## src/rtl/gpu_pkg.sv

```systemverilog
// Shared GPU core types: pipeline state encoding and warp scheduler constants.
package gpu_pkg;

    typedef enum logic [2:0] {
        IDLE    = 3'd0,
        FETCH   = 3'd1,
        DECODE  = 3'd2,
        REQUEST = 3'd3,
        WAIT    = 3'd4,
        EXECUTE = 3'd5,
        UPDATE  = 3'd6
    } core_state_t;

    localparam int WARP_SCHED_CNT_W = 32;

    // Performance counters stick at all-ones instead of wrapping.
    function automatic logic [WARP_SCHED_CNT_W-1:0] sat_inc(input logic [WARP_SCHED_CNT_W-1:0] v);
        return (&v) ? v : v + 1'b1;
    endfunction

endpackage

```

## src/rtl/rr_next_warp.sv

```systemverilog
// Round-robin picker: first unfinished warp after cur_warp, wrapping, with cur_warp itself considered last.
module rr_next_warp #(
    parameter int NUM_WARPS = 4,
    parameter int WARP_W    = 2
) (
    input  logic [NUM_WARPS-1:0] warp_done,
    input  logic [WARP_W-1:0]    cur_warp,
    output logic [WARP_W-1:0]    next_warp,
    output logic                 any_left
);

    int idx;

    // Scanning from the farthest offset down lets the nearest candidate win.
    always_comb begin
        next_warp = cur_warp;
        any_left  = 1'b0;
        idx       = 0;
        for (int k = NUM_WARPS; k >= 1; k--) begin
            idx = (int'(cur_warp) + k) % NUM_WARPS;
            if (!warp_done[idx[WARP_W-1:0]]) begin
                next_warp = idx[WARP_W-1:0];
                any_left  = 1'b1;
            end
        end
    end

endmodule

```

## src/rtl/warp_scheduler.sv

```systemverilog
// Multi-warp core scheduler: per-warp PCs, round-robin switching after each instruction, divergence flag.
// Define WARP_SCHED_PERF_EN to build the saturating cycle/instruction counters; otherwise they read 0.
module warp_scheduler
    import gpu_pkg::*;
#(
    parameter int ADDR_WIDTH       = 8,
    parameter int THREADS_PER_WARP = 4,
    parameter int NUM_WARPS        = 4,
    localparam int WARP_W          = (NUM_WARPS > 1) ? $clog2(NUM_WARPS) : 1
) (
    input  logic                        clk,
    input  logic                        rst,
    input  logic                        start,
    input  logic [WARP_W:0]             warp_count,
    input  logic [THREADS_PER_WARP-1:0] thread_mask,
    input  logic                        fetch_done,
    input  logic                        mem_read_en,
    input  logic                        mem_write_en,
    input  logic                        is_ret,
    input  logic [THREADS_PER_WARP-1:0] lsu_done,
    input  logic [ADDR_WIDTH-1:0]       next_pc [THREADS_PER_WARP],
    output core_state_t                 core_state,
    output logic [ADDR_WIDTH-1:0]       current_pc,
    output logic [WARP_W-1:0]           current_warp,
    output logic [NUM_WARPS-1:0]        warp_done,
    output logic                        diverged,
    output logic                        done,
    output logic [WARP_SCHED_CNT_W-1:0] cycle_count,
    output logic [WARP_SCHED_CNT_W-1:0] instr_count
);

    localparam int TIDX_W = (THREADS_PER_WARP > 1) ? $clog2(THREADS_PER_WARP) : 1;

    core_state_t           state_q, state_d;
    logic [ADDR_WIDTH-1:0] pc_q [NUM_WARPS];
    logic [ADDR_WIDTH-1:0] pc_d [NUM_WARPS];
    logic [WARP_W-1:0]     cur_q, cur_d;
    logic [NUM_WARPS-1:0]  warp_done_q, warp_done_d, done_after_upd;
    logic                  diverged_q, diverged_d;
    logic                  done_q, done_d;

    logic [TIDX_W-1:0]     lead;
    logic [ADDR_WIDTH-1:0] lead_pc;
    logic                  any_diff;
    logic                  lsu_ok;
    logic [WARP_W-1:0]     rr_next;
    logic                  rr_any;
    int                    eff_count;

    // Lowest active thread leads the warp; an empty mask falls back to thread 0.
    always_comb begin
        lead = '0;
        for (int i = THREADS_PER_WARP - 1; i >= 0; i--) begin
            if (thread_mask[i]) begin
                lead = TIDX_W'(i);
            end
        end
        lead_pc  = next_pc[lead];
        any_diff = 1'b0;
        for (int i = 0; i < THREADS_PER_WARP; i++) begin
            if (thread_mask[i] && (next_pc[i] != lead_pc)) begin
                any_diff = 1'b1;
            end
        end
        lsu_ok         = &(lsu_done | ~thread_mask);
        done_after_upd = warp_done_q;
        if (is_ret) begin
            done_after_upd[cur_q] = 1'b1;
        end
    end

    always_comb begin
        if (warp_count == '0) begin
            eff_count = 1;
        end else if (int'(warp_count) > NUM_WARPS) begin
            eff_count = NUM_WARPS;
        end else begin
            eff_count = int'(warp_count);
        end
    end

    rr_next_warp #(
        .NUM_WARPS (NUM_WARPS),
        .WARP_W    (WARP_W)
    ) u_rr (
        .warp_done (done_after_upd),
        .cur_warp  (cur_q),
        .next_warp (rr_next),
        .any_left  (rr_any)
    );

    always_comb begin
        state_d     = state_q;
        pc_d        = pc_q;
        cur_d       = cur_q;
        warp_done_d = warp_done_q;
        diverged_d  = diverged_q;
        done_d      = done_q;
        case (state_q)
            IDLE: begin
                if (start) begin
                    for (int i = 0; i < NUM_WARPS; i++) begin
                        pc_d[i]        = '0;
                        warp_done_d[i] = (i >= eff_count);
                    end
                    cur_d      = '0;
                    done_d     = 1'b0;
                    diverged_d = 1'b0;
                    state_d    = FETCH;
                end
            end
            FETCH:   if (fetch_done) state_d = DECODE;
            DECODE:  state_d = REQUEST;
            REQUEST: state_d = (mem_read_en || mem_write_en) ? WAIT : EXECUTE;
            WAIT:    if (lsu_ok) state_d = EXECUTE;
            EXECUTE: state_d = UPDATE;
            UPDATE: begin
                if (!is_ret) begin
                    pc_d[cur_q] = lead_pc;
                end
                warp_done_d = done_after_upd;
                if (any_diff) begin
                    diverged_d = 1'b1;
                end
                if (rr_any) begin
                    cur_d   = rr_next;
                    state_d = FETCH;
                end else begin
                    done_d  = 1'b1;
                    state_d = IDLE;
                end
            end
            default: state_d = IDLE;
        endcase
    end

    always_ff @(posedge clk) begin
        if (rst) begin
            state_q <= IDLE;
            for (int i = 0; i < NUM_WARPS; i++) begin
                pc_q[i] <= '0;
            end
            cur_q       <= '0;
            warp_done_q <= '0;
            diverged_q  <= 1'b0;
            done_q      <= 1'b0;
        end else begin
            state_q     <= state_d;
            pc_q        <= pc_d;
            cur_q       <= cur_d;
            warp_done_q <= warp_done_d;
            diverged_q  <= diverged_d;
            done_q      <= done_d;
        end
    end

    assign core_state   = state_q;
    assign current_pc   = pc_q[cur_q];
    assign current_warp = cur_q;
    assign warp_done    = warp_done_q;
    assign diverged     = diverged_q;
    assign done         = done_q;

`ifdef WARP_SCHED_PERF_EN
    logic [WARP_SCHED_CNT_W-1:0] cycle_q, cycle_d;
    logic [WARP_SCHED_CNT_W-1:0] instr_q, instr_d;

    // Counters restart with each accepted kernel launch.
    always_comb begin
        cycle_d = cycle_q;
        instr_d = instr_q;
        if (state_q == IDLE && start) begin
            cycle_d = '0;
            instr_d = '0;
        end else begin
            if (state_q != IDLE) cycle_d = sat_inc(cycle_q);
            if (state_q == UPDATE) instr_d = sat_inc(instr_q);
        end
    end

    always_ff @(posedge clk) begin
        if (rst) begin
            cycle_q <= '0;
            instr_q <= '0;
        end else begin
            cycle_q <= cycle_d;
            instr_q <= instr_d;
        end
    end

    assign cycle_count = cycle_q;
    assign instr_count = instr_q;
`else
    assign cycle_count = '0;
    assign instr_count = '0;
`endif

endmodule

```

## config.mk

```make
export PLATFORM = ihp-sg13g2
export DESIGN_NAME = warp_scheduler
export DESIGN_NICKNAME = d
export VERILOG_FILES = /design/src/rtl/gpu_pkg.sv /design/src/rtl/rr_next_warp.sv /design/src/rtl/warp_scheduler.sv
export SDC_FILE = /design/constraint.sdc
export NUM_CORES = 1
export LEC_CHECK = 0
export BUFFER_PORTS_ARGS = -buffer_cell sg13g2_buf_4
export CAP_MARGIN = 20
export CORE_UTILIZATION = 55
export CTS_CLUSTER_DIAMETER = 50
export CTS_CLUSTER_SIZE = 4
export DETAILED_ROUTE_END_ITERATION = 16
export PLACE_DENSITY = 0.95
export SLEW_MARGIN = 20
export SYNTH_ARGS = -nofsm -noshare
export SYNTH_HDL_FRONTEND = slang
export SYNTH_HIERARCHICAL = 1
export SYNTH_SLANG_ARGS = --single-unit
```

## constraint.sdc

```tcl
create_clock -name clk -period 3.4 [get_ports clk]
set_input_delay 0.34 -clock clk [delete_from_list [all_inputs] [get_ports clk]]
set_output_delay 0.34 -clock clk [all_outputs]
set_load 0.1 [all_outputs]
```

==> impl_metrics.csv, run 1 <==
group,metric,value,unit
status,outcome,"finished clean",
global_routing,gr-total-overflow,0,
place,place_hpwl,11.5,mm
synth,syn_avg_cell_area,14.1,um2
synth,synth_top_area_share,36.4,%
timing,period_share,52.2,%
layout,drive_gt1_share,15.7,%
timing,finalSetupViolCount,0,
synth,synth_top_area_cell,"dfrbpq_1",
place,io_buffers,68,
floorplan,rows,26,
setup_path,worst-endpoint-arrival,1.89,ns
clocking,cts_tree,"done",
timing,finalHoldViolations,0,
setup_path,crit_required,3.51,ns
power_and_ir_drop,max-vdd-ir-drop,1750,uV
clocking,clk_latency,0.23,ns
timing,min_period,1.78,ns
routing,routed_wl,14.0,mm
floorplan,fp.coreArea,0.0100,mm2
clocking,cts-root-buf,"buf_4",
global_routing,grt_first_pass_wirelength,21.2,mm
synth,syn_area,0.00579,mm2
clocking,cts_buffers,9,
timing,slew_viol_final,0,
job,cap_violations,0,
synth,yosys.cell_count.top_type,"buf_1",
timing,setup_slack,1.62,ns
power_and_ir_drop,power,1.28,mW
place,gp_congestion,0.582,
global_routing,gr-usage-all-layers,10.0,%
floorplan,start_util,57.6,%
clocking,cts_buffer_depth,2,
timing,fmax,563,MHz
timing,finClkSkew,0.00367,ns
synth,netlist_instances,412,
clocking,cts_setup_buffers,0,
synth,synthTopCellsByCount,"buf_1 (79), dfrbpq_1 (43), a21oi_1 (41), nand3_1 (41), nand2_1 (39)",
global_routing,antenna_found_initial,0,
clocking,cts.clk_slew.worst_paths,0.05,ns
clocking,cts_sinks,43,
floorplan,taps,0,
floorplan,fp.dieArea,0.0189,mm2
timing,slew_headroom,82.3,%
routing,vias,2972,
clocking,htreeDepth,3,
synth,synthTopCellsByArea,"dfrbpq_1 (36%), buf_1 (9.9%), a21oi_1 (6.4%)",
synth,ys_seq_elements,43,
layout,syn2layout_area_growth,21.8,%
clocking,hold_buffers,0,
setup_path,cp_max_fo,8,
routing,dr.pass1.iters,4,
routing,drc,0,
timing,rsz0062_at_grt,"no",
power_and_ir_drop,powerDensity,182,mW/mm2
timing,tightest_slew,0.445,ns
place,pre_cts_ws,1.42,ns
synth,ys.warnings.count,4,
timing,final.setup.tns,0,ns
synth,yosysSeqAreaShare,36.4,%
routing,drtIter0Drc,268,
place,postPlaceCellArea,0.00689,mm2
worst_hold_path,hp-class,"input pin to flip-flop",
global_routing,grt_max_degree,9,
power_and_ir_drop,leakage,228,nW
setup_path,cp-start-kind,"input pin",
layout,fin_nets,574,
timing,drv_fanout,0,
routing,viasPerCell,5.64,
floorplan,io_pins,133,
routing,antenna_left,0,
setup_path,crit_type,"input pin to flip-flop",
floorplan,fp.dieH,138,um
setup_path,worstSetupEndpointType,"flip-flop",
synth,synthDistinctLibCells,29,
clocking,cts.repair.resized,0,
global_routing,grt_pass1_vias,3008,
layout,num_antenna_cells,0,
routing,routedWlPerCell,26.6,um
synth,ys.flop_type,"dfrbpq_1",
floorplan,die_width,138,um
layout,final_area,0.00705,mm2
## cell usage in the layout (no fill, tap or decap), drive strengths merged
cell type / count
nand2b: 8
mux4: 8
and2: 15
or2: 1
xnor2: 24
nand3b: 3
and3: 2
a21oi: 41
buf: 99
nor3: 4
a22oi: 11
tiehi: 43
nor2: 14
nand2: 39
nand4: 7
a221oi: 10
tielo: 64
inv: 11
nand3: 41
nor2b: 18
o21ai: 17
dfrbpq: 43
a21o: 4
## flip-flops by register name, indices dropped and copies added, names as in the netlist
signal and flops:
warp_done 4, pc_q 32, diverged 1, current_warp 2
done 1, core_state 3
## where the power goes
group	switching, mW	internal, mW	total, mW
logic	0.275	0.0874	0.362
clock network	0.116	0.102	0.218
registers	0.00631	0.695	0.701
total	0.397	0.884	1.28
## final timing paths
| path | start | end | slack [ns] | depth (start not counted) |
|---|---|---|---|---|
| worst max-delay path | thread_mask[2] | diverged | 1.62 | 10 |
| worst min-delay path | rst | core_state[0] | 0.25 | 2 |
| worst max register to register | current_warp[1] | core_state[0] | 1.70 | 9 |
| worst min register to register | done | done | 0.30 | 2 |
## kinds of logic after synthesis
group / after synthesis / synth area share (%)
simple gates: 152 / 23.0
buf+inv: 100 / 14.6
compound gates: 83 / 14.5
flops: 43 / 36.4
xor+xnor: 24 / 6.02
mux: 8 / 5.27
other cells: 2 / 0.251
## per-stage QoR
stage	hold WS (ns)	std cells	utilization, %
2_1_floorplan	0.282	517	-
3_3_place_gp	0.283	513	68.6
3_5_place_dp	0.287	513	68.6
4_1_cts	0.240	527	70.2
5_1_grt	0.221	527	70.2
6_report	0.251	527	70.2
## layer usage
layer	share of wire [%]	vias up	routed length (um)	GRT usage, %
Metal5	0	-	0	0
Metal4	7.1	0	993	0.439
Metal3	41	134	5690	13.9
Metal2	52	1323	7340	27.7
Metal1	-	1515	-	-
## layout make-up
type                       instances  area [um2]
multi-input combinational        267        2830
clock inverter                     5        27.2
fill                             464        3000
sequential                        43        2110
timing repair buffer              90        1150
inverter                           6        38.1
tie                              107         777
clock buffer                       9         131
## worst max-delay path, stage by stage
cell	delay, ns
buf_4	0.07
buf_1	0.15
nor2b_2	0.18
a22oi_1	0.09
o21ai_1	0.38
xnor2_1	0.18
nand4_1	0.18
o21ai_1	0.13
and3_1	0.14
o21ai_1	0.05
Note: power is estimated with default switching activity, not from simulation.
==> run 2: changes to the inputs <==
Settings changed: CORE_UTILIZATION 55 to 52, PLACE_DENSITY 0.95 to 0.93.
Clock period 3.4 ns to 1.9 ns, I/O delays scaled along.
==> run 2 against run 1 <==
Sequential share of layout area decreased by 0.19 points. Global-route usage decreased by 0.98 points. Final area increased by 0.64%. Critical path type is now flip-flop to output port. Highest routed layer is now Metal5. Cell count increased by 1.1%. Sequential cell count unchanged. Non-clock buffer count increased by 6.
==> impl_metrics.csv, run 2 (synthesis gave the netlist of run 1 again) <==
group,metric,value,unit
layout,num_antenna_cells,0,
worst_hold_path,hold_depth,2,
clocking,cts_tree,"done",
floorplan,start_util,54.0,%
timing,hold_ws,0.0994,ns
floorplan,io_pins,133,
clocking,cts_buffers,9,
timing,slew_headroom,84.3,%
layout,drive_gt1_share,15.8,%
setup_path,worst-endpoint-arrival,1.46,ns
setup_path,cp_max_fo,8,
timing,finalSetupViolCount,0,
place,place_hpwl,11.0,mm
floorplan,fp.dieArea,0.0197,mm2
floorplan,fp.dieH,141,um
routing,vias,3000,
routing,metal3_length,5.70,mm
setup_path,max_stage_delay,0.34,ns
layout,syn2layout_area_growth,22.6,%
status,outcome,"finished clean",
timing,slew_viol_final,0,
setup_path,worstPathCellList,"buf_2, buf_1, mux4_1, buf_4",
place,pre_cts_ws,0.176,ns
floorplan,fp.coreArea,0.0107,mm2
clocking,clk_latency,0.23,ns
setup_path,crit_type,"flip-flop to output port",
clocking,cts.repair.resized,0,
layout,largest_register,"pc_q",
setup_path,cp_slowest_cell,"dfrbpq_1",
floorplan,taps,0,
timing,period_share,87.0,%
clocking,htreeDepth,3,
layout,largest_reg_flops,32,
power_and_ir_drop,powerDensity,323,mW/mm2
routing,metal2_length,6.82,mm
clocking,cts_sinks,43,
place,postPlaceCellArea,0.00694,mm2
clocking,cts-root-buf,"buf_4",
routing,dr.pass1.iters,4,
routing,routedWlPerCell,24.6,um
job,cap_violations,0,
timing,finalHoldViolations,0,
timing,finClkSkew,0.00328,ns
layout,fin_util,66.1,%
floorplan,rows,27,
setup_path,cp-start-kind,"flip-flop",
global_routing,gr-usage-all-layers,9.05,%
timing,min_period,1.65,ns
clocking,hold_buffers,0,
setup_path,crit_required,1.71,ns
timing,rsz0062_at_grt,"no",
power_and_ir_drop,leakage,262,nW
layout,finalNonFillerCells,533,
timing,final.setup.tns,0,ns
layout,fin_nets,580,
timing,drv_fanout,0,
setup_path,r2r_cells,9,
layout,final_area,0.00710,mm2
routing,routed_wl,13.1,mm
routing,drtIter0Drc,255,
timing,fmax,605,MHz
global_routing,grt_first_pass_wirelength,20.1,mm
global_routing,gr-total-overflow,0,
power_and_ir_drop,max-vdd-ir-drop,4320,uV
clocking,cts_buffer_depth,2,
clocking,cts.clk_slew.worst_paths,0.04,ns
place,place_inst,519,
place,io_buffers,68,
routing,route.metal4.wl,578,um
floorplan,die_width,141,um
layout,final_common_cell,"buf_4",
layout,final_cell_mix,"buf_4 (77), tielo (64), dfrbpq_1 (43), tiehi (43)",
routing,antenna_left,0,
global_routing,grt_max_degree,9,
power_and_ir_drop,power,2.29,mW
setup_path,worstSetupEndpointType,"output port",
clocking,cts_setup_buffers,0,
timing,tightest_slew,0.394,ns
global_routing,antenna_found_initial,0,
place,gp_congestion,0.594,
timing,setup_slack,0.248,ns
global_routing,grt_pass1_vias,3033,
routing,drc,0,
routing,viasPerCell,5.63,
worst_hold_path,hp-class,"input pin to flip-flop",
## run 2: cell count changes in the layout (fill, tap and decap cells not counted)
cell and delta:
buf_1 +5, buf_2 +1
## run 2: worst max-delay path, delay by kind of cell, from the launching register on
kind / cells / cell delay, ns
multiplexers: 1 / 0.30
buffers and inverters: 3 / 0.61
flip-flops: 1 / 0.34
## run 2: per-layer routing
metal | track usage (%) | part of all wire (%)
Metal5 | 0 | 0.12
Metal2 | 23.9 | 52
Metal3 | 13.4 | 43
Metal4 | 0.165 | 4.4
## run 2: layout make-up
type                       count  area, um2
clock buffer                   9        131
clock inverter                 5       27.2
fill                         554       3630
inverter                       6       38.1
multi-input combinational    267       2830
sequential                    43       2110
tie                          107        777
timing repair buffer          96       1190
## run 2: power breakdown
| group | switching (mW) | internal, mW |
|---|---|---|
| Combinational | 0.490 | 0.160 |
| Clock | 0.203 | 0.182 |
| Sequential | 0.0124 | 1.24 |
## run 2: final timing paths
kind                        start             to  slack [ns]
hold reg to reg              done           done        0.30
setup reg to reg  current_warp[1]  core_state[0]        0.29
hold / removal                rst   warp_done[3]         0.1
setup / recovery  current_warp[1]  current_pc[0]        0.25
==> run 3: changes to the inputs <==
Settings changed: CORE_UTILIZATION 52 to 43, PLACE_DENSITY 0.93 to 0.8.
==> run 3 against run 2 <==
Global-route usage shrank 1.2 points. Combinational power hardly changed. Critical path depth shrank 1. Final area down 0.13%. Power up 0.20%. Die area increased by 16%. Clock power rose by 2%. Cell count shrank 0.19%. Via count down 3.9%. Sequential power barely moved. Count of clock-buffer cells in the layout did not move.
==> impl_metrics.csv, run 3 (synthesis gave the netlist of run 1 again) <==
group,metric,value,unit
status,outcome,"finished clean",
clocking,cts_buffers,9,
timing,slew_headroom,83.8,%
clocking,cts_sinks,43,
setup_path,crit_type,"flip-flop to output port",
global_routing,grt_max_degree,9,
job,cap_violations,0,
routing,route.metal4.wl,389,um
layout,final_area,0.00709,mm2
timing,tightest_slew,0.406,ns
routing,dr.pass1.iters,4,
setup_path,crit_required,1.71,ns
clocking,cts.clk_slew.worst_paths,0.05,ns
timing,period_share,77.6,%
setup_path,worstSetupEndpointType,"output port",
routing,drtIter0Drc,219,
layout,num_antenna_cells,0,
global_routing,antenna_found_initial,0,
layout,final_common_cell,"buf_4",
place,place_hpwl,10.8,mm
setup_path,cp_max_fo,8,
power_and_ir_drop,powerDensity,324,mW/mm2
routing,antenna_left,0,
clocking,cts.repair.resized,0,
timing,drv_fanout,0,
place,postPlaceCellArea,0.00693,mm2
clocking,hold_buffers,0,
power_and_ir_drop,power,2.30,mW
global_routing,gr-total-overflow,0,
setup_path,r2r_slack,0.46,ns
floorplan,rows,30,
layout,fin_util,54.0,%
routing,metal3_length,6.09,mm
worst_hold_path,hp-class,"input pin to flip-flop",
clocking,cts_buffer_depth,2,
routing,routedWlPerCell,24.4,um
floorplan,fp.coreArea,0.0131,mm2
routing,metal2_length,6.51,mm
worst_hold_path,holdPathEnd,"core_state[0]",
global_routing,gr-usage-all-layers,7.85,%
floorplan,fp.dieH,151,um
setup_path,r2r-end,"core_state[0]",
floorplan,io_pins,133,
power_and_ir_drop,leakage,406,nW
timing,rsz0062_at_grt,"no",
layout,syn2layout_area_growth,22.4,%
timing,finClkSkew,0.00446,ns
place,io_buffers,68,
power_and_ir_drop,combPwrFrac,28.2,%
floorplan,start_util,44.1,%
timing,finalSetupViolCount,0,
power_and_ir_drop,p_sw_share,31.0,%
power_and_ir_drop,p_sw,0.712,mW
power_and_ir_drop,power_frac_clock,17.1,%
power_and_ir_drop,max-vdd-ir-drop,2210,uV
layout,largest_reg_flops,32,
power_and_ir_drop,intPower,1.58,mW
layout,drive_gt1_share,15.6,%
timing,final.setup.tns,0,ns
setup_path,timing.rr.start,"current_warp[0]",
clocking,cts-root-buf,"buf_4",
timing,min_period,1.47,ns
layout,largest_register,"pc_q",
timing,fmax,678,MHz
routing,routed_wl,13.0,mm
worst_hold_path,worstHoldStart,"rst",
layout,fin_nets,579,
setup_path,worst-endpoint-arrival,1.28,ns
routing,dr.max_layer_used,"Metal4",
routing,vias,2883,
setup_path,r2r_cells,9,
global_routing,grt_pass1_vias,3115,
clocking,clk_latency,0.23,ns
setup_path,cp-start-kind,"flip-flop",
routing,drc,0,
place,gp_congestion,0.596,
floorplan,die_width,151,um
clocking,htreeDepth,3,
floorplan,taps,0,
layout,finalNonFillerCells,532,
worst_hold_path,hold_depth,2,
clocking,cts_setup_buffers,0,
floorplan,fp.dieArea,0.0228,mm2
timing,finalHoldViolations,0,
place,place_inst,518,
routing,viasPerCell,5.42,
layout,final_cell_mix,"buf_4 (77), tielo (64), dfrbpq_1 (43), tiehi (43)",
power_and_ir_drop,pwr-share-seq,54.6,%
global_routing,grt_first_pass_wirelength,20.2,mm
timing,slew_viol_final,0,
clocking,cts_tree,"done",
run 3: area by class of cell:
cell class,instances,area (um2)
Timing Repair Buffer,95,1180
Inverter,6,38.1
Clock buffer,9,131
Multi-Input combinational cell,267,2830
Fill cell,762,6030
Sequential cell,43,2110
Clock inverter,5,27.2
Tie cell,107,777
run 3: stage by stage:
| stage | setup WS, ns | hold WS [ns] |
|---|---|---|
| after floorplan | 0.172 | 0.282 |
| after global placement | 0.314 | 0.282 |
| after detailed placement | 0.206 | 0.292 |
| after CTS | 0.395 | 0.105 |
| after global routing | 0.262 | 0.0996 |
| final | 0.426 | 0.117 |
run 3: power groups by stage:
stage / logic, mW / clock network (mW) / registers [mW]
after global placement: 0.626 / 0 / 1.27
after floorplan: 0.487 / 0 / 1.33
after CTS: 0.638 / 0.403 / 1.25
after detailed placement: 0.636 / 0 / 1.27
final: 0.648 / 0.393 / 1.25
after global routing: 0.688 / 0.439 / 1.25
run 3: worst max-delay path, stage by stage (launching register included):
cell and delay [ns]:
dfrbpq_1 0.27, buf_1 0.32, mux4_1 0.32, buf_4 0.15
run 3: how the worst max path moves through the flow:
stage	from	to	slack [ns]	cells after the start
floorplan	current_warp[1]	core_state[0]	0.17	9
global placement	thread_mask[2]	diverged	0.31	10
detailed placement	thread_mask[2]	diverged	0.21	10
finish	current_warp[1]	current_pc[4]	0.43	3
CTS	current_warp[1]	current_pc[4]	0.39	3
global route	thread_mask[2]	diverged	0.26	10
run 3: metal layers:
| layer | GRT usage (%) | up-vias |
|---|---|---|
| Metal1 | - | 1528 |
| Metal5 | 0 | - |
| Metal3 | 13.0 | 64 |
| Metal2 | 19.0 | 1291 |
| Metal4 | 0.0609 | 0 |
